## config.mk

```make
export PLATFORM = asap7
export DESIGN_NAME = display_scan_capture_flat
export DESIGN_NICKNAME = d
export VERILOG_FILES = /design/src/rtl/display_scan_capture_if.sv /design/src/rtl/display_scan_capture.sv /design/src/flat_wrapper.sv
export SDC_FILE = /design/constraint.sdc
export NUM_CORES = 1
export LEC_CHECK = 0
export BUFFER_PORTS_ARGS = -buffer_cell BUFx2_ASAP7_75t_R
export CAP_MARGIN = 20
export CORE_MARGIN = 2
export CORE_UTILIZATION = 52
export CORNER = BC
export CTS_BUF_LIST = BUFx16f_ASAP7_75t_R
export DETAILED_ROUTE_END_ITERATION = 8
export PLACE_DENSITY = 0.75
export RECOVER_POWER = 25
export SYNTH_ARGS = -nofsm -noshare
export SYNTH_HDL_FRONTEND = slang
export SYNTH_SLANG_ARGS = --single-unit
```

## constraint.sdc

```tcl
# times in ps, capacitances in fF
create_clock -name clk -period 410 [get_ports clk]
set_input_delay 61.5 -clock clk [delete_from_list [all_inputs] [get_ports clk]]
set_output_delay 61.5 -clock clk [all_outputs]
set_load 1 [all_outputs]
```

## src/rtl/display_scan_capture_if.sv

```systemverilog
// Bus bundle between the display scan tap (master) and display_scan_capture (slave).
interface display_scan_capture_if #(
    parameter int ERR_CNT_W = 8
);
    logic                 sample_en;
    logic [3:0]           digit_select;
    logic [3:0]           cout;
    logic                 err_clr;
    logic [15:0]          value;
    logic                 value_valid;
    logic                 frame_err;
    logic [ERR_CNT_W-1:0] err_count;
    logic                 locked;

    modport master (
        output sample_en, digit_select, cout, err_clr,
        input  value, value_valid, frame_err, err_count, locked
    );

    modport slave (
        input  sample_en, digit_select, cout, err_clr,
        output value, value_valid, frame_err, err_count, locked
    );
endinterface

```

## src/rtl/display_scan_capture.sv

```systemverilog
// Reassembles the 16-bit value shown on a 4-digit multiplexed display and flags scan-order errors.
// Optional: DISPLAY_CAPTURE_BLANK_EN treats digit_select 4'b1111 as a legal idle pattern.
//
// state   | meaning
// SYNC    | hunting for digit 0, not locked
// EXPECT0 | frame just completed, waiting for the next digit 0
// EXPECT1 | digit 0 captured, waiting for digit 1
// EXPECT2 | waiting for digit 2
// EXPECT3 | waiting for digit 3, which completes the frame
module display_scan_capture #(
    parameter int ERR_CNT_W = 8
) (
    input logic                  clk,
    input logic                  rst_n,
    display_scan_capture_if.slave bus
);
    typedef enum logic [2:0] {SYNC, EXPECT0, EXPECT1, EXPECT2, EXPECT3} state_t;

    state_t               state, state_nx;
    logic [15:0]          shadow, shadow_nx, value_q;
    logic                 valid_q, ferr_q;
    logic [ERR_CNT_W-1:0] err_q;
    logic                 legal, blank;
    logic [1:0]           idx, cur;
    logic                 wr_en, done, err;

    always_comb begin
        legal = 1'b1;
        idx   = 2'd0;
        case (bus.digit_select)
            4'b0111: idx = 2'd0;
            4'b1011: idx = 2'd1;
            4'b1101: idx = 2'd2;
            4'b1110: idx = 2'd3;
            default: legal = 1'b0;
        endcase
`ifdef DISPLAY_CAPTURE_BLANK_EN
        blank = (bus.digit_select == 4'b1111);
`else
        blank = 1'b0;
`endif
    end

    always_comb begin
        state_nx = state;
        wr_en    = 1'b0;
        done     = 1'b0;
        err      = 1'b0;
        case (state)
            EXPECT1: cur = 2'd1;
            EXPECT2: cur = 2'd2;
            EXPECT3: cur = 2'd3;
            default: cur = 2'd0;
        endcase
        if (bus.sample_en && !blank) begin
            case (state)
                SYNC: begin
                    if (!legal) begin
                        err = 1'b1;
                    end else if (idx == 2'd0) begin
                        wr_en    = 1'b1;
                        state_nx = EXPECT1;
                    end
                end
                EXPECT0: begin
                    if (legal && idx == 2'd0) begin
                        wr_en    = 1'b1;
                        state_nx = EXPECT1;
                    end else if (legal && idx == 2'd3) begin
                        wr_en = 1'b1;
                    end else begin
                        err      = 1'b1;
                        state_nx = SYNC;
                    end
                end
                default: begin
                    if (legal && idx == cur) begin
                        wr_en = 1'b1;
                        case (cur)
                            2'd1:    state_nx = EXPECT2;
                            2'd2:    state_nx = EXPECT3;
                            default: begin
                                done     = 1'b1;
                                state_nx = EXPECT0;
                            end
                        endcase
                    end else if (legal && idx == cur - 2'd1) begin
                        wr_en = 1'b1;
                    end else if (legal && idx == 2'd0) begin
                        // Early digit 0: the driver restarted its scan, so start a new frame here.
                        err      = 1'b1;
                        wr_en    = 1'b1;
                        state_nx = EXPECT1;
                    end else begin
                        err      = 1'b1;
                        state_nx = SYNC;
                    end
                end
            endcase
        end
    end

    always_comb begin
        shadow_nx = shadow;
        if (wr_en) begin
            case (idx)
                2'd0: shadow_nx[15:12] = bus.cout;
                2'd1: shadow_nx[11:8]  = bus.cout;
                2'd2: shadow_nx[7:4]   = bus.cout;
                2'd3: shadow_nx[3:0]   = bus.cout;
            endcase
        end
    end

    always_ff @(posedge clk) begin
        if (!rst_n) begin
            state   <= SYNC;
            shadow  <= 16'h0000;
            value_q <= 16'h0000;
            valid_q <= 1'b0;
            ferr_q  <= 1'b0;
            err_q   <= '0;
        end else begin
            state   <= state_nx;
            shadow  <= shadow_nx;
            valid_q <= done;
            ferr_q  <= err;
            if (done) begin
                value_q <= shadow_nx;
            end
            if (bus.err_clr) begin
                err_q <= '0;
            end else if (err && err_q != {ERR_CNT_W{1'b1}}) begin
                err_q <= err_q + 1'b1;
            end
        end
    end

    assign bus.value       = value_q;
    assign bus.value_valid = valid_q;
    assign bus.frame_err   = ferr_q;
    assign bus.err_count   = err_q;
    assign bus.locked      = (state != SYNC);
endmodule

```

## src/flat_wrapper.sv

```systemverilog
// flat-port wrapper written by rule: the top's interface ports become plain ports
module display_scan_capture_flat 
#(
    parameter int ERR_CNT_W = 8
)
  (clk, rst_n, bus_sample_en, bus_digit_select, bus_cout, bus_err_clr, bus_value, bus_value_valid, bus_frame_err, bus_err_count, bus_locked);
  display_scan_capture_if #(.ERR_CNT_W(ERR_CNT_W)) bus_i ();
  input logic clk;
  input logic rst_n;
  input wire logic [$bits(bus_i.sample_en)-1:0] bus_sample_en;
  input wire logic [$bits(bus_i.digit_select)-1:0] bus_digit_select;
  input wire logic [$bits(bus_i.cout)-1:0] bus_cout;
  input wire logic [$bits(bus_i.err_clr)-1:0] bus_err_clr;
  output wire logic [$bits(bus_i.value)-1:0] bus_value;
  output wire logic [$bits(bus_i.value_valid)-1:0] bus_value_valid;
  output wire logic [$bits(bus_i.frame_err)-1:0] bus_frame_err;
  output wire logic [$bits(bus_i.err_count)-1:0] bus_err_count;
  output wire logic [$bits(bus_i.locked)-1:0] bus_locked;
  assign bus_i.sample_en = bus_sample_en;
  assign bus_i.digit_select = bus_digit_select;
  assign bus_i.cout = bus_cout;
  assign bus_i.err_clr = bus_err_clr;
  assign bus_value = bus_i.value;
  assign bus_value_valid = bus_i.value_valid;
  assign bus_frame_err = bus_i.frame_err;
  assign bus_err_count = bus_i.err_count;
  assign bus_locked = bus_i.locked;
  display_scan_capture #(.ERR_CNT_W(ERR_CNT_W)) u_core (.clk(clk), .rst_n(rst_n), .bus(bus_i));
endmodule
```

## asap7_excerpts/config.mk

```make
# From asap7/config.mk (excerpt)
# The design's config.mk overrides what is set with ?=.
export DONT_USE_CELLS          = *x1p*_ASAP7* *xp*_ASAP7*
export DONT_USE_CELLS          += SDF* ICG*
export PLACE_DENSITY ?= 0.60
export MIN_ROUTING_LAYER       ?= M2
export MIN_CLK_ROUTING_LAYER   ?= M4
export MAX_ROUTING_LAYER       ?= M7
```

## asap7_excerpts/tech.lef

```lef
# From asap7/lef/asap7_tech_1x_201209.lef (excerpt)
LAYER M2
  TYPE ROUTING ;
  DIRECTION HORIZONTAL ;
  WIDTH 0.018 ;
  PITCH 0.045 0.036 ;
END M2
LAYER M3
  TYPE ROUTING ;
  DIRECTION VERTICAL ;
  PITCH 0.036 ;
  WIDTH 0.018 ;
END M3
LAYER M4
  TYPE ROUTING ;
  DIRECTION HORIZONTAL ;
  PITCH 0.048 ;
  WIDTH 0.024 ;
END M4
LAYER M5
  TYPE ROUTING ;
  DIRECTION VERTICAL ;
  PITCH 0.048 ;
  WIDTH 0.024 ;
END M5
LAYER M6
  TYPE ROUTING ;
  DIRECTION HORIZONTAL ;
  PITCH 0.064 ;
  WIDTH 0.032 ;
END M6
LAYER M7
  TYPE ROUTING ;
  DIRECTION VERTICAL ;
  PITCH 0.064 ;
  WIDTH 0.032 ;
  TYPE ROUTING ;
  DIRECTION VERTICAL ;
END M7
# From asap7/lef/asap7sc7p5t_28_R_1x_220121a.lef (excerpt)
SITE asap7sc7p5t
  CLASS CORE ;
  SIZE 0.054 BY 0.270 ;
END asap7sc7p5t
```

## asap7_excerpts/setRC.tcl

```tcl
# From asap7/setRC.tcl (excerpt)
# Resistance in kohm and capacitance in fF, per um of wire. Final timing uses extracted values instead.
set_layer_rc -layer M2 -resistance 4.62311E-02 -capacitance 1.84542E-01
set_layer_rc -layer M3 -resistance 3.63251E-02 -capacitance 1.53955E-01
set_layer_rc -layer M4 -resistance 2.03083E-02 -capacitance 1.89434E-01
set_layer_rc -layer M5 -resistance 1.93005E-02 -capacitance 1.71593E-01
set_layer_rc -layer M6 -resistance 1.18619E-02 -capacitance 1.76146E-01
set_layer_rc -layer M7 -resistance 1.25311E-02 -capacitance 1.47030E-01
set_wire_rc -signal -resistance 3.23151E-02 -capacitance 1.73323E-01
set_wire_rc -clock -resistance 5.13971E-02 -capacitance 1.44549E-01
```

## asap7_excerpts/cells.lib

```liberty
/* Parts of the Liberty data used for synthesis and timing (excerpt, values as in the source). It
   holds, for a selection of cell families, the type with the most total area after synthesis (run
   1). It also covers part of the worst setup path after synthesis (run 1). Delay tables are given
   for some arcs of that path. The other tables are samples, cut to their first index points. Units
   and nominal conditions, the same in each file, are given once. Other cells, attributes and tables
   are omitted. */
/* asap7/lib/NLDM/asap7sc7p5t_INVBUF_RVT_FF_nldm_220122.lib.gz */
library (asap7sc7p5t_INVBUF_RVT_FF_nldm_211120) {
  delay_model : table_lookup;
  capacitive_load_unit (1,ff);
  leakage_power_unit : "1pW";
  time_unit : "1ps";
  voltage_unit : "1V";
  nom_temperature : 0;
  nom_voltage : 0.77;
  operating_conditions (PVT_0P77V_0C) {
    process : 1;
    temperature : 0;
    voltage : 0.77;
  }
  lu_table_template (delay_template_7x7_x1) {
    variable_1 : input_net_transition;
    variable_2 : total_output_net_capacitance;
  }
  cell (BUFx3_ASAP7_75t_R) {
    area : 0.08748;
    pin (Y) {
      direction : output;
      function : "A";
      max_capacitance : 92.16;
      timing () {
        related_pin : "A";
        timing_sense : positive_unate;
        timing_type : combinational;
        cell_fall (delay_template_7x7_x1) {
          index_1 ("5, 10, 20, 40, 80, 160, 320");
          index_2 ("1.44, 2.88, 5.76, 11.52, 23.04, 46.08, 92.16");
          values ( \
            "12.1753, 13.7857, 16.5021, 21.2998, 30.376, 48.2728, 83.9723", \
            "13.7892, 15.4008, 18.1104, 22.91, 31.9999, 49.9048, 85.5989", \
            "16.8735, 18.4813, 21.196, 26.0084, 35.091, 52.977, 88.6855", \
            "21.4569, 23.1935, 26.0286, 30.9357, 40.0614, 57.9568, 93.6266", \
            "27.9178, 29.7985, 32.795, 37.8172, 47.0131, 64.9496, 100.498", \
            "36.7644, 38.8452, 42.1467, 47.4446, 56.6964, 74.5096, 110.114", \
            "49.6091, 51.953, 55.6697, 61.3955, 71.0156, 88.8578, 124.479" \
          );
        }
      }
    }
    pin (A) {
      direction : input;
      capacitance : 0.693513;
      rise_capacitance : 0.693366;
      fall_capacitance : 0.693513;
    }
  }
  cell (INVx1_ASAP7_75t_R) {
    area : 0.04374;
    leakage_power () {
      value : 32.6162;
    }
    pin (Y) {
      direction : output;
      function : "!A";
      max_capacitance : 46.08;
    }
    pin (A) {
      direction : input;
      capacitance : 0.683716;
      rise_capacitance : 0.683678;
      fall_capacitance : 0.683716;
    }
  }
}
/* asap7/lib/NLDM/asap7sc7p5t_OA_RVT_FF_nldm_211120.lib.gz */
library (asap7sc7p5t_OA_RVT_FF_nldm_211120) {
  cell (OA211x2_ASAP7_75t_R) {
    area : 0.11664;
    leakage_power () {
      value : 109.87;
    }
    pin (Y) {
      direction : output;
      function : "(A1 * B * C) + (A2 * B * C)";
      max_capacitance : 92.16;
    }
    pin (A1) {
      direction : input;
      capacitance : 0.541166;
      rise_capacitance : 0.536639;
      fall_capacitance : 0.541166;
    }
    pin (A2) {
      direction : input;
      capacitance : 0.570419;
      rise_capacitance : 0.570067;
      fall_capacitance : 0.570419;
    }
    pin (B) {
      direction : input;
      capacitance : 0.437017;
      rise_capacitance : 0.437017;
      fall_capacitance : 0.430291;
    }
    pin (C) {
      direction : input;
      capacitance : 0.447261;
      rise_capacitance : 0.447261;
      fall_capacitance : 0.439142;
    }
  }
}
/* asap7/lib/NLDM/asap7sc7p5t_SIMPLE_RVT_FF_nldm_211120.lib.gz */
library (asap7sc7p5t_SIMPLE_RVT_FF_nldm_250407) {
  lu_table_template (delay_template_7x7) {
    variable_1 : input_net_transition;
    variable_2 : total_output_net_capacitance;
  }
  cell (AND2x2_ASAP7_75t_R) {
    area : 0.08748;
    pin (Y) {
      direction : output;
      function : "(A * B)";
      max_capacitance : 92.16;
      timing () {
        related_pin : "B";
        timing_sense : positive_unate;
        timing_type : combinational;
        cell_fall (delay_template_7x7) {
          index_1 ("5, 10, 20, 40, 80, 160, 320");
          index_2 ("1.44, 2.88, 5.76, 11.52, 23.04, 46.08, 92.16");
          values ( \
            "13.9294, 16.1726, 19.993, 26.9498, 40.448, 67.2566, 120.767", \
            "15.5715, 17.8149, 21.6388, 28.6146, 42.1023, 68.8939, 122.448", \
            "18.7696, 20.9977, 24.8384, 31.8057, 45.2973, 72.1149, 125.675", \
            "23.5796, 25.9486, 29.8863, 36.932, 50.426, 77.243, 130.764", \
            "30.38, 32.9329, 37.0757, 44.2087, 57.7727, 84.57, 138.107", \
            "40.1348, 43.0062, 47.404, 54.7516, 68.3536, 95.1079, 148.678", \
            "54.5025, 57.6843, 62.6229, 70.5026, 84.3015, 110.899, 164.382" \
          );
        }
      }
    }
    pin (A) {
      direction : input;
      capacitance : 0.565527;
      rise_capacitance : 0.565527;
      fall_capacitance : 0.554236;
    }
    pin (B) {
      direction : input;
      capacitance : 0.577011;
      rise_capacitance : 0.576139;
      fall_capacitance : 0.577011;
    }
  }
  cell (AND3x1_ASAP7_75t_R) {
    area : 0.08748;
    cell_leakage_power : 64.4823;
    leakage_power () {
      value : 64.4823;
    }
    pin (Y) {
      direction : output;
      function : "(A * B * C)";
      max_capacitance : 46.08;
    }
    pin (A) {
      direction : input;
      capacitance : 0.653322;
      rise_capacitance : 0.652422;
      fall_capacitance : 0.653322;
    }
    pin (B) {
      direction : input;
      capacitance : 0.612447;
      rise_capacitance : 0.612447;
      fall_capacitance : 0.601276;
    }
    pin (C) {
      direction : input;
      capacitance : 0.645417;
      rise_capacitance : 0.645417;
      fall_capacitance : 0.633478;
    }
  }
  cell (NAND2x1_ASAP7_75t_R) {
    area : 0.08748;
    cell_leakage_power : 73.0228;
    leakage_power () {
      value : 73.0228;
    }
    pin (Y) {
      direction : output;
      function : "(!A) + (!B)";
      max_capacitance : 46.08;
    }
    pin (A) {
      direction : input;
      capacitance : 1.07898;
      rise_capacitance : 1.07898;
      fall_capacitance : 1.04531;
    }
    pin (B) {
      direction : input;
      capacitance : 1.08055;
      rise_capacitance : 1.07894;
      fall_capacitance : 1.08055;
    }
  }
}
/* asap7/lib/NLDM/asap7sc7p5t_SEQ_RVT_FF_nldm_220123.lib */
library (asap7sc7p5t_SEQ_RVT_FF_nldm_220123) {
  power_lut_template (passive_power_template_7x1) {
    variable_1 : input_transition_time;
  }
  cell (DFFHQNx1_ASAP7_75t_R) {
    area : 0.2916;
    leakage_power () {
      value : 150.698;
    }
    pin (QN) {
      direction : output;
      function : "IQN";
      max_capacitance : 46.08;
    }
    pin (CLK) {
      direction : input;
      capacitance : 0.52201;
      rise_capacitance : 0.517449;
      fall_capacitance : 0.52201;
      internal_power () {
        when : "(!D * !QN)";
        fall_power (passive_power_template_7x1) {
          index_1 ("5, 10, 20");
          values ( \
            "0.729938, 0.724046, 0.718802" \
          );
        }
      }
    }
    pin (D) {
      direction : input;
      capacitance : 0.62135;
      rise_capacitance : 0.62135;
      fall_capacitance : 0.619256;
    }
    ff (IQN,IQNN) {
      clocked_on : "CLK";
      next_state : "!D";
    }
  }
}
```

### Yosys cells after proc, flatten, opt, wreduce, memory -nomap -nowiden

Index checks and enable logic that the tools add are counted.
Widths: inputs -> output; s select.

| word-level totals | value |
|---|---|
| register bits after elaboration | 45 |
| logic and storage cells | 79 |
| input port bits | 12 |

| operators by class | value |
|---|---|
| add/subtract/negate cells | 2 |
| mux-type cells | 37 |
| bitwise gates (word level) | 1 |
| reductions and logical operators | 13 |
| equality and inequality tests | 20 |

Operator list:

| operator | count |
|---|---|
| $mux 1 | 19 |
| $mux 3 | 6 |
| $mux 16 | 1 |
| $mux 4 | 4 |
| $eq 4x4->1 const B | 3 |
| $pmux 2 s3 | 2 |
| $pmux 3 s2 | 2 |
| $add 8x1->8 const B | 1 |
| $ne 8x8->1 const B | 1 |
| $eq 2x2->1 const B | 3 |
| $eq 3x2->1 const B | 2 |
| $reduce_or 2->1 | 3 |
| $logic_and 1x1->1 | 5 |
| $reduce_and 5->1 | 1 |
| $eq 2x1->1 const B | 2 |
| $eq 2x2->1 | 2 |
| $eq 4x3->1 const B | 1 |
| $ne 2x1->1 const B | 2 |
| $ne 4x3->1 const B | 1 |
| $pmux 1 s2 | 2 |
| $reduce_or 4->1 | 1 |
| $eq 3x1->1 const B | 1 |
| $eq 3x3->1 const B | 1 |
| $logic_not 3->1 | 1 |
| 6 further kinds | 6 |

### Longest topological paths before layout

Gate-level depths: netlist (run 1).

| logic depth | value |
|---|---|
| word-level depth | 10 |
| depth in mapped cells | 11 |
| gate-level depth less buffers | 7 |

### Worst setup path after synthesis (run 1)

No wires, ideal clock.

| path | value |
|---|---|
| path kind | input-to-reg |
| from | input port bus_digit_select[2] |
| to | register u_core.value_q[13], in the netlist u_core.bus.value[13] |
| setup slack | 138.2 ps |
| stages on the path | 10 |
| arrival time | 257.9 ps |
| library setup time | 13.9 ps |
| data required time | 396.1 ps |
| cells stage by stage | BUFx3 AND2x2 BUFx4f AO22x1 AND2x2 OA31x2 BUFx3 OA211x2 AO21x1 OAI22x1 |

| on the way | value |
|---|---|
| longest elaborated chain between the ends | 10 |
| elaborated cells on any way between the ends | 29 |
| classes of those cells | 7 x eq/ne; 16 x mux; 6 x reduce/logical |

Ends and longest elaborated chain:

| what | RTL line | source |
|---|---|---|
| from (decl) | flat_wrapper.sv:11 | `input wire logic [$bits(bus_i.digit_select)-1:0] bus_digit_select;` |
| $eq 4x4->1 / $eq 4x3->1 (equally long branches) | display_scan_capture.sv:30 | `case (bus.digit_select)` |
| $pmux 2 s3 / $reduce_or 4->1 (equally long branches) | - |  |
| $logic_not 2->1 / $mux 1 (equally long branches) | - |  |
| $logic_and 1x1->1 | display_scan_capture.sv:66, display_scan_capture.sv:89 |  |
| $mux 1 | display_scan_capture.sv:89 | `end else if (legal && idx == 2'd0) begin` |
| $mux 1 | display_scan_capture.sv:87 | `end else if (legal && idx == cur - 2'd1) begin` |
| $mux 1 | display_scan_capture.sv:77 | `if (legal && idx == cur) begin` |
| $pmux 1 s2 | display_scan_capture.sv:56 | `case (state)` |
| $mux 1 | display_scan_capture.sv:55 | `if (bus.sample_en && !blank) begin` |
| $mux 16 | display_scan_capture.sv:105 | `if (wr_en) begin` |
| to (signal assigned) | display_scan_capture.sv:129 | `value_q <= shadow_nx;` |
| to (decl) | display_scan_capture.sv:20 | `logic [15:0] shadow, shadow_nx, value_q;` |

Several ways; a longest one is shown, not always the timed one.
A chain may end at the register's enable or synchronous reset.

### Final worst setup path (run 1)

| path | value |
|---|---|
| from | register u_core.state[0] |
| to | register u_core.value_q[2], in the netlist u_core.bus.value[2] |

| on the way | value |
|---|---|
| longest elaborated chain between the ends | 10 |
| elaborated cells on any way between the ends | 24 |
| classes of those cells | 1 x add/sub; 8 x eq/ne; 10 x mux; 5 x reduce/logical |

Ends and longest elaborated chain:

| what | RTL line | source |
|---|---|---|
| from (decl) | display_scan_capture.sv:19 | `state_t state, state_nx;` |
| from (signal assigned) | display_scan_capture.sv:124 | `state <= state_nx;` |
| $eq 3x3->1 / $eq 3x2->1 (equally long branches) | display_scan_capture.sv:49 | `case (state)` |
| $pmux 2 s3 | display_scan_capture.sv:49 |  |
| $sub 2x1->2 | display_scan_capture.sv:87 |  |
| $eq 2x2->1 | display_scan_capture.sv:87 |  |
| $logic_and 1x1->1 | display_scan_capture.sv:87 |  |
| $mux 1 | display_scan_capture.sv:87 |  |
| $mux 1 | display_scan_capture.sv:77 |  |
| $pmux 1 s2 | display_scan_capture.sv:56 |  |
| $mux 1 | display_scan_capture.sv:55 |  |
| $mux 16 | display_scan_capture.sv:105 |  |

Several ways; a longest one is shown, not always the timed one.

### Use of the excerpt's cells after synthesis (run 1)

Instances and area:

| cell | count | area (µm²) |
|---|---|---|
| DFFHQNx1 | 45 | 13.122 |
| OA211x2 | 24 | 2.799 |
| INVx1 | 41 | 1.793 |
| NAND2x1 | 15 | 1.312 |
| AND3x1 | 13 | 1.137 |
| AND2x2 | 11 | 0.962 |
| BUFx3 | 2 | 0.175 |
| other types (31) | 129 | 14.901 |
| all cells | 280 | 36.202 |

### Slew, load and delay along the worst setup path after synthesis (run 1)

No wires, ideal clock.

| start of the path | value |
|---|---|
| path kind | input-to-reg |
| arrival at the input port | 61.5 ps |

Arcs:

| cell | timing arc | edges | input transition (ps) | fanout | load (fF) | arc delay (ps) | output arrival (ps) |
|---|---|---|---|---|---|---|---|
| BUFx3 | A -> Y | fall -> fall | 0.0 | 10 | 7.76 | 16.6 | 78.1 |
| AND2x2 | B -> Y | fall -> fall | 15.9 | 3 | 2.32 | 18.8 | 96.9 |
| BUFx4f | A -> Y | fall -> fall | 9.4 | 10 | 7.94 | 17.9 | 114.8 |
| AO22x1 | A2 -> Y | fall -> fall | 13.2 | 4 | 2.18 | 23.9 | 138.7 |
| AND2x2 | B -> Y | fall -> fall | 15.1 | 1 | 0.55 | 15.8 | 154.5 |
| OA31x2 | B1 -> Y | fall -> fall | 5.3 | 7 | 5.64 | 26.4 | 180.9 |
| BUFx3 | A -> Y | fall -> fall | 19.9 | 10 | 6.78 | 22.0 | 203.0 |
| OA211x2 | A1 -> Y | fall -> fall | 14.6 | 1 | 0.63 | 22.8 | 225.8 |
| AO21x1 | B -> Y | fall -> fall | 9.2 | 2 | 2.34 | 20.5 | 246.2 |
| OAI22x1 | B2 -> Y | fall -> rise | 14.9 | 1 | 0.62 | 11.7 | 257.9 |

| at the end point | value |
|---|---|
| arrival time | 257.9 ps |
| data required time | 396.1 ps |
| setup slack | 138.2 ps |

==> flow_metrics.env, run 1 <==
export IMPL_clkSlewWorstSetupHoldPaths_ps=9
export IMPL_ir_worst_vdd_mv=3.17
export IMPL_multi_input_area_um2=19.5
export IMPL_synth_area_um2=36.2
export IMPL_avgSynthCellArea_um2=0.129
export IMPL_finalPower_uw=422
export IMPL_num_fill_cells=391
export IMPL_worstSetupStartpointType="register"
export IMPL_drt_total_wl_um=646
export IMPL_route_detailed_drc=0
export IMPL_cts_resized=0
export IMPL_cap_violations=0
export IMPL_via_per_inst=6.60
export IMPL_core_um2=66.9
export IMPL_seq_area_um2=13.1
export IMPL_ant_nets=0
export IMPL_fin_setup_tns_ps=0
export IMPL_fmax_ghz=3.33
export IMPL_crit_end="u_core.bus.value[2]"
export IMPL_ys_ff_latch=45
export IMPL_reg2regPathDepth=7
export IMPL_ys_flop_type="DFFHQNx1"
export IMPL_die_h_um=12.3
export IMPL_yosysUniqueCellTypes=38
export IMPL_setup_viol=0
export IMPL_die_area_um2=152
export IMPL_clockBufferDepth=2
export IMPL_drive_above_1_share_pct=37.2
export IMPL_synth_async_sr_flop_share_pct=0
export IMPL_grt_pass1_vias=2230
export IMPL_cp_data_arrival_time_ps=320
export IMPL_clock_skew_ps=1.56
export IMPL_power_density_nw_per_um2=10300
export IMPL_cts_hold_buffers=0
export IMPL_grt_overflow_total=0
export IMPL_core_rowCount=30
export IMPL_vias=2436
export IMPL_timing_critical_path_from="u_core.state[0]"
export IMPL_r2r_start="u_core.state[0]"
export IMPL_cts_buffers=5
export IMPL_min_period_ps=301
export IMPL_grt_max_degree=22
export IMPL_area_growth_pct=13.4
export IMPL_cts_setup_buffers=0
export IMPL_ys_seq_area_share_pct=36.2
export IMPL_clock_sinks=45
export IMPL_portBuffers=38
export IMPL_synth_fp_nets=292
export IMPL_outcome="completed"
export IMPL_cts_tree="done"
export IMPL_dpl_hpwl_um=498
export IMPL_leakage_uw=0.0268
export IMPL_r2r_end="u_core.bus.value[2]"
export IMPL_n_antenna_cell=0
export IMPL_worst_pin_slew_ps=133
export IMPL_initial_core_util_pct=54.1
export IMPL_io_pins=39
export IMPL_grt_pass1_wl_um=1060
export IMPL_drtPass1Iterations=4
export IMPL_cp_required_ps=429
export IMPL_finalCritPeriodShare_pct=73.3
export IMPL_hold_violations=0
export IMPL_pre_cts_slack_ps=94.1
export IMPL_path_class="register to register"
export IMPL_syn_inst=280
export IMPL_max_slew_margin_pct=58.6
export IMPL_htree_levels=2
export IMPL_worst_path_max_fanout=16
export IMPL_worstSkewPairLatency_ps=32
export IMPL_grt_util_all_layers_pct=5.29
export IMPL_die_x_um=12.3
export IMPL_hp_class="register to register"
export IMPL_cp_end_kind="register"
export IMPL_fin_nets=320
export IMPL_worst_slack_ps=109
export IMPL_r2r_slack_ps=109
export IMPL_slew_violations=0
export IMPL_cts_root_buffer="BUFx16f"
export IMPL_gp_congestion=0.517
export IMPL_rsz0062_at_grt="no"
export IMPL_drtIter0Drc=78
export IMPL_yosys_warnings=1
export IMPL_wl_per_cell_um=1.75
-- routing by layer --
metal | global-route usage [%] | wire length (µm) | vias to the layer above
M7 | 0 | 0 | -
M6 | 0 | 0 | 0
M5 | 1.97 | 30 | 0
M4 | 1.66 | 46 | 23
M3 | 10.1 | 299 | 83
M2 | 12.0 | 269 | 1303
M1 | - | - | 1027
-- where the power goes --
group / internal (µW) / switching, µW / total [µW]
Clock: 136 / 71.1 / 207
Combinational: 18.5 / 26.1 / 44.6
Sequential: 169 / 2.13 / 171
-- worst min-delay path by stage --
| stage | from | to | slack [ps] | depth (start not counted) |
|---|---|---|---|---|
| global route | u_core.bus.value[0] | u_core.bus.value[0] | 36 | 1 |
| global placement | u_core.bus.value[4] | u_core.bus.value[4] | 35 | 1 |
| finish | u_core.bus.value[10] | u_core.bus.value[10] | 35 | 1 |
| detailed placement | u_core.bus.value[10] | u_core.bus.value[10] | 35 | 1 |
| floorplan | u_core.bus.value[10] | u_core.bus.value[10] | 34 | 1 |
| CTS | u_core.bus.value[8] | u_core.bus.value[8] | 35 | 1 |
-- state kept, by name, indices dropped and copies added (netlist names) --
signal,cells
u_core.bus.value_valid,1
u_core.bus.value,16
u_core.shadow,16
u_core.bus.frame_err,1
u_core.state,3
u_core.bus.err_count,8
-- layout by cell type (no fill, tap or decap), types with 2 or more instances in the layout --
cell,n
DFFHQNx1,45
INVx1,41
BUFx2,38
OA211x2,24
OAI21x1,17
NAND2x1,15
AND3x1,13
NOR2x1,13
AND2x2,11
AO21x1,11
OR3x1,9
OAI22x1,8
OR3x4,8
OR4x1,7
BUFx16f,6
AND4x2,5
AOI21x1,4
OR2x2,4
XOR2x2,3
XNOR2x2,3
AND4x1,3
OA21x2,3
OA31x2,2
AOI22x1,2
NAND2x2,2
-- through the flow --
step	util, %	cells	hold slack, ps	area [µm²]
6_report	61.4	369	35.0	41.1
5_1_grt	61.4	369	36.3	41.1
4_1_cts	61.4	369	35.4	41.1
3_5_place_dp	58.2	361	35.2	39.0
3_3_place_gp	58.2	361	35.0	39.0
2_1_floorplan	-	280	34.0	36.2
-- cell usage after synthesis, types with 5 or more instances --
master	n	share of area, %
AND2x2	11	2.7
AND3x1	13	3.1
AND4x2	5	1.6
AO21x1	11	2.7
BUFx2	9	1.8
DFFHQNx1	45	36
INVx1	41	5.0
NAND2x1	15	3.6
NOR2x1	13	3.1
OA211x2	24	7.7
OAI21x1	17	5.5
OAI22x1	8	3.2
OR3x1	9	2.2
OR3x4	8	2.9
OR4x1	7	2.0
-- worst max-delay path, cell delays in order, from the launching register on --
cell and delay (ps):
DFFHQNx1 66, INVx1 33, OA211x2 37, OR4x1 34, NAND2x2 15, OR4x1 36, NAND2x2 41, OAI22x1 17
-- logic make-up (layout without fill, tap and decap cells) --
group / Yosys count / after routing / synth area share (%)
AO/OA/AOI/OAI: 77 / 77 / 25.9
buffers and inverters: 58 / 87 / 9.83
flip-flops: 45 / 45 / 36.2
AND/OR/NAND/NOR: 94 / 94 / 25.4
XOR/XNOR: 6 / 6 / 2.66
-- area by class of cell --
class | count | share of cell area [%]
Multi-Input combinational cell | 177 | 47.5
Inverter | 41 | 4.37
Sequential cell | 45 | 32.0
Clock buffer | 6 | 4.69
Clock inverter | 2 | 0.426
Tap cell | 60 | 4.26
Timing Repair Buffer | 38 | 6.75
(Power assumes the default switching activity.)
==> inputs of run 2 (changes only) <==
==> constraint.sdc (replaced) <==
# times in ps, capacitances in fF
create_clock -name clk -period 284 [get_ports clk]
set_input_delay 42.6 -clock clk [delete_from_list [all_inputs] [get_ports clk]]
set_output_delay 42.6 -clock clk [all_outputs]
set_load 1 [all_outputs]
==> run 2 against run 1 <==
Routed wire length up 1.1%. Via count up 3.4%. Flip-flop and latch count unchanged. Hold slack worse by 16 ps.
==> flow_metrics.env, run 2 (synthesis results as in run 1) <==
export IMPL_finalCritPeriodShare_pct=91.0
export IMPL_critPathSlowestCell="DFFHQNx1"
export IMPL_rsz0062_at_grt="no"
export IMPL_cts_root_buffer="BUFx16f"
export IMPL_core_rowCount=30
export IMPL_hp_class="input port to register"
export IMPL_n_antenna_cell=0
export IMPL_cp_data_arrival_time_ps=281
export IMPL_grt_pass1_wl_um=1080
export IMPL_drive_above_1_share_pct=39.1
export IMPL_slew_violations=0
export IMPL_cap_violations=0
export IMPL_final_cell_mix="DFFHQNx1 (45), INVx1 (43), BUFx2 (38)"
export IMPL_setup_viol=0
export IMPL_vias=2518
export IMPL_cts_tree="done"
export IMPL_finalPower_uw=604
export IMPL_grt_overflow_total=0
export IMPL_worstPathCellList="INVx1 > BUFx3 > AND3x1 > OA211x2 > OA31x2 > OR4x1 > XNOR2x2 > AND2x2"
export IMPL_htree_levels=2
export IMPL_hold_violations=0
export IMPL_path_class="register to register"
export IMPL_fin_setup_tns_ps=0
export IMPL_fin_nets=333
export IMPL_drtIter0Drc=72
export IMPL_pre_cts_slack_ps=15.5
export IMPL_ir_worst_vdd_mv=4.30
export IMPL_final_common_cell="DFFHQNx1"
export IMPL_io_pins=39
export IMPL_worst_path_max_fanout=16
export IMPL_max_stage_delay_ps=66
export IMPL_wl_per_cell_um=1.71
export IMPL_max_slew_margin_pct=76.6
export IMPL_power_density_nw_per_um2=14300
export IMPL_grt_util_all_layers_pct=5.28
export IMPL_reg2regPathDepth=8
export IMPL_clock_skew_ps=1.54
export IMPL_gp_congestion=0.528
export IMPL_route_detailed_drc=0
export IMPL_cts_setup_buffers=0
export IMPL_worstSkewPairLatency_ps=31
export IMPL_worst_pin_slew_ps=75.0
export IMPL_core_um2=66.9
export IMPL_die_h_um=12.3
export IMPL_leakage_uw=0.0280
export IMPL_grt_pass1_vias=2271
export IMPL_die_area_um2=152
export IMPL_instances_no_fill=382
export IMPL_r2r_start="u_core.state[0]"
export IMPL_crit_end="u_core.bus.err_count[1]"
export IMPL_r2r_slack_ps=26
export IMPL_r2r_end="u_core.bus.err_count[1]"
export IMPL_fmax_ghz=3.87
export IMPL_area_growth_pct=16.5
export IMPL_cts_hold_buffers=0
export IMPL_grt_max_degree=17
export IMPL_dp_cells=374
export IMPL_clockBufferDepth=2
export IMPL_ant_nets=0
export IMPL_initial_core_util_pct=54.1
export IMPL_drtPass1Iterations=3
export IMPL_cts_buffers=5
export IMPL_outcome="completed"
export IMPL_die_x_um=12.3
export IMPL_dpl_hpwl_um=511
export IMPL_min_period_ps=258
export IMPL_worstSetupStartpointType="register"
export IMPL_cp_end_kind="register"
export IMPL_timing_critical_path_from="u_core.state[0]"
export IMPL_via_per_inst=6.59
export IMPL_cp_required_ps=306
export IMPL_drt_total_wl_um=653
export IMPL_clkSlewWorstSetupHoldPaths_ps=9
export IMPL_cts_resized=0
export IMPL_clock_sinks=45
export IMPL_num_fill_cells=368
export IMPL_portBuffers=38
export IMPL_worst_slack_ps=25.6
-- run 2: changes by cell type in the layout (fill, tap and decap cells not counted) --
cell,change
BUFx3,+12
INVx1,+2
BUFx6f,+1
INVx2,-1
INVx6,-1
-- run 2: layout make-up --
class / instances / area, µm² / share of cell area, %
clock buffer: 6 / 1.92 / 4.56
inverter: 41 / 1.79 / 4.25
clock inverter: 2 / 0.0875 / 0.207
sequential: 45 / 13.1 / 31.1
timing repair buffer: 51 / 3.97 / 9.41
tap: 60 / 1.75 / 4.15
multi-input combinational: 177 / 19.5 / 46.3
-- run 2: power by group --
group          leakage [µW]  internal, µW  switching [µW]
registers           0.00742           244            2.64
logic                0.0186          30.7            39.1
clock network       0.00199           193            94.5
total                0.0280           468             136
-- run 2: how the worst min path moves through the flow --
stage                                         end  slack (ps)  cells after the start                  from
final                     u_core.bus.err_count[7]          19                      2           bus_err_clr
after CTS                 u_core.bus.err_count[7]          19                      2           bus_err_clr
after global routing      u_core.bus.err_count[7]          19                      2           bus_err_clr
after floorplan              u_core.bus.value[10]          34                      1  u_core.bus.value[10]
after global placement        u_core.bus.value[6]          35                      1   u_core.bus.value[6]
after detailed placement     u_core.bus.value[10]          35                      1  u_core.bus.value[10]
-- run 2: per-stage QoR --
| stage | util (%) | instance area [µm²] | hold slack, ps |
|---|---|---|---|
| 2_1_floorplan | - | 36.2 | 34.0 |
| 3_5_place_dp | 60.0 | 40.2 | 34.9 |
| 3_3_place_gp | 60.0 | 40.2 | 34.7 |
| 6_report | 63.0 | 42.2 | 19.1 |
| 5_1_grt | 63.0 | 42.2 | 19.4 |
| 4_1_cts | 63.0 | 42.2 | 18.7 |
-- run 2: routing by layer --
metal | GRT usage [%] | vias to the layer above | wire (µm)
M7 | 0 | - | 0
M6 | 0 | 0 | 0
M5 | 2.16 | 0 | 35
M4 | 1.76 | 21 | 60
M3 | 10.2 | 119 | 301
M2 | 11.6 | 1325 | 256
M1 | - | 1053 | -
-- run 2: critical path, delay by kind of cell, from the launching register on --
kind | cells | cell delay [ps]
flops | 1 | 66
simple gates | 3 | 65
compound gates | 2 | 55
buf+inv | 2 | 35
xor+xnor | 1 | 23
==> inputs of run 3 (changes only) <==
--- a/config.mk
+++ b/config.mk
@@ -7,10 +7,9 @@
 export LEC_CHECK = 0
 export BUFFER_PORTS_ARGS = -buffer_cell BUFx2_ASAP7_75t_R
 export CAP_MARGIN = 20
-export CORE_MARGIN = 2
+export CORE_MARGIN = 1
 export CORE_UTILIZATION = 52
 export CORNER = BC
-export CTS_BUF_LIST = BUFx16f_ASAP7_75t_R
 export DETAILED_ROUTE_END_ITERATION = 8
 export PLACE_DENSITY = 0.75
 export RECOVER_POWER = 25
==> run 3 against run 2 <==
Combinational power rose by 2%. Cell count increased by 0.26%. Clock power shrank 60%. Sequential share of layout area is 0.95 points higher. Clock-buffer cell count stayed put. Largest power group is now registers. Flip-flop and latch count did not move. Clock skew is 1.9 ps higher. Core utilization down 2.3 points.
==> flow_metrics.env, run 3 (synthesis results as in run 1) <==
export IMPL_fmax_ghz=3.90
export IMPL_worst_pin_slew_ps=65.1
export IMPL_critPathSlowestCell="DFFHQNx1"
export IMPL_cp_data_arrival_time_ps=287
export IMPL_portBuffers=38
export IMPL_seq_area_um2=13.1
export IMPL_fin_nets=334
export IMPL_n_antenna_cell=0
export IMPL_grt_max_degree=17
export IMPL_pre_cts_slack_ps=15.5
export IMPL_clock_skew_ps=3.47
export IMPL_outcome="completed"
export IMPL_die_x_um=10.3
export IMPL_wl_m4_um=38
export IMPL_final_common_cell="DFFHQNx1"
export IMPL_drive_above_1_share_pct=39.9
export IMPL_htree_levels=2
export IMPL_initial_core_util_pct=53.7
export IMPL_finalCritPeriodShare_pct=90.4
export IMPL_cts_buffers=5
export IMPL_hold_violations=0
export IMPL_max_stage_delay_ps=59
export IMPL_setup_viol=0
export IMPL_leakage_uw=0.0266
export IMPL_die_area_um2=107
export IMPL_reg2regPathDepth=8
export IMPL_drt_total_wl_um=612
export IMPL_clkSlewWorstSetupHoldPaths_ps=31
export IMPL_hp_class="input port to register"
export IMPL_min_period_ps=257
export IMPL_worst_slack_ps=27.3
export IMPL_core_rowCount=30
export IMPL_via_per_inst=6.60
export IMPL_worst_path_max_fanout=8
export IMPL_wl_per_cell_um=1.60
export IMPL_worstSetupStartpointType="register"
export IMPL_ant_nets=0
export IMPL_drtPass1Iterations=3
export IMPL_num_fill_cells=410
export IMPL_cts_root_buffer="BUFx2"
export IMPL_ir_worst_vdd_mv=2.97
export IMPL_hold_ws_ps=5.85
export IMPL_r2r_slack_ps=27
export IMPL_wl_m2_um=257
export IMPL_area_growth_pct=13.0
export IMPL_worstPathCellList="INVx1 > OA211x2 > OR4x1 > NAND2x2 > OR4x1 > BUFx6f > OR3x4 > OAI21x1"
export IMPL_whs_path_depth=2
export IMPL_cts_resized=0
export IMPL_post_dp_cell_area_um2=40.3
export IMPL_path_class="register to register"
export IMPL_cts_setup_buffers=0
export IMPL_clock_sinks=45
export IMPL_io_pins=39
export IMPL_cts_hold_buffers=0
export IMPL_max_slew_margin_pct=79.6
export IMPL_grt_pass1_vias=2318
export IMPL_final_area_um2=40.9
export IMPL_drtIter0Drc=61
export IMPL_multi_input_area_um2=19.5
export IMPL_clockBufferDepth=2
export IMPL_vias=2529
export IMPL_cts_tree="done"
export IMPL_wl_m3_um=297
export IMPL_core_um2=67.4
export IMPL_dpl_hpwl_um=479
export IMPL_cap_violations=0
export IMPL_die_h_um=10.3
export IMPL_power_density_nw_per_um2=10500
export IMPL_route_detailed_drc=0
export IMPL_worstSkewPairLatency_ps=40
export IMPL_final_cell_mix="DFFHQNx1 (45), BUFx2 (44), INVx1 (41)"
export IMPL_slew_violations=0
export IMPL_grt_overflow_total=0
export IMPL_cp_required_ps=314
export IMPL_grt_pass1_wl_um=1040
export IMPL_grt_util_all_layers_pct=7.27
export IMPL_rsz0062_at_grt="no"
export IMPL_cp_end_kind="register"
export IMPL_crit_top_cell="OR4x1"
export IMPL_fin_setup_tns_ps=0
export IMPL_gp_congestion=0.539
[run 3: cell types whose count changed in the layout (fill, tap and decap cells not counted)]
cell	change
BUFx16f	-6
BUFx2	+6
INVx1	-2
BUFx6f	+1
INVx3	+1
INVx5	+1
[run 3: per-stage QoR]
stage | total power (µW) | instances | util (%)
5_1_grt | 440 | 383 | 60.7
3_5_place_dp | 323 | 375 | 59.8
3_3_place_gp | 323 | 375 | 59.8
6_report | 428 | 383 | 60.7
2_1_floorplan | 311 | 280 | -
4_1_cts | 430 | 383 | 60.7
[run 3: final timing paths]
kind / from / end
max: u_core.state[0] / u_core.bus.value[11]
min reg2reg: u_core.bus.value[9] / u_core.bus.value[9]
max reg2reg: u_core.state[0] / u_core.bus.value[11]
min: bus_err_clr / u_core.bus.err_count[7]
[run 3: layout make-up]
type,instances,area share (%)
clock inverter,2,0.428
clock buffer,6,1.07
multi-input combinational,177,47.7
timing repair buffer,52,10.0
tap,60,4.28
inverter,41,4.38
sequential,45,32.1
[run 3: where the power goes]
group	total (µW)	switching [µW]	internal, µW	leakage, µW
Combinational	71.1	39.8	31.3	0.0188
Clock	115	80.9	33.7	0.000391
Sequential	243	2.06	240	0.00742
[run 3: critical path, delay by kind of cell (launching register included)]
family	cells	cell delay, ps
compound gates	2	32
buf+inv	2	51
flops	1	59
simple gates	4	100
[run 3: metal layers]
layer  part of all wire, %  track usage [%]  up-vias
M1                       -                -     1055
M2                      42             17.3     1335
M3                      49             14.0      116
M4                     6.2             1.76       21
M5                     2.9             2.30        2
M6                       0                0        0
M7                       0                0        -
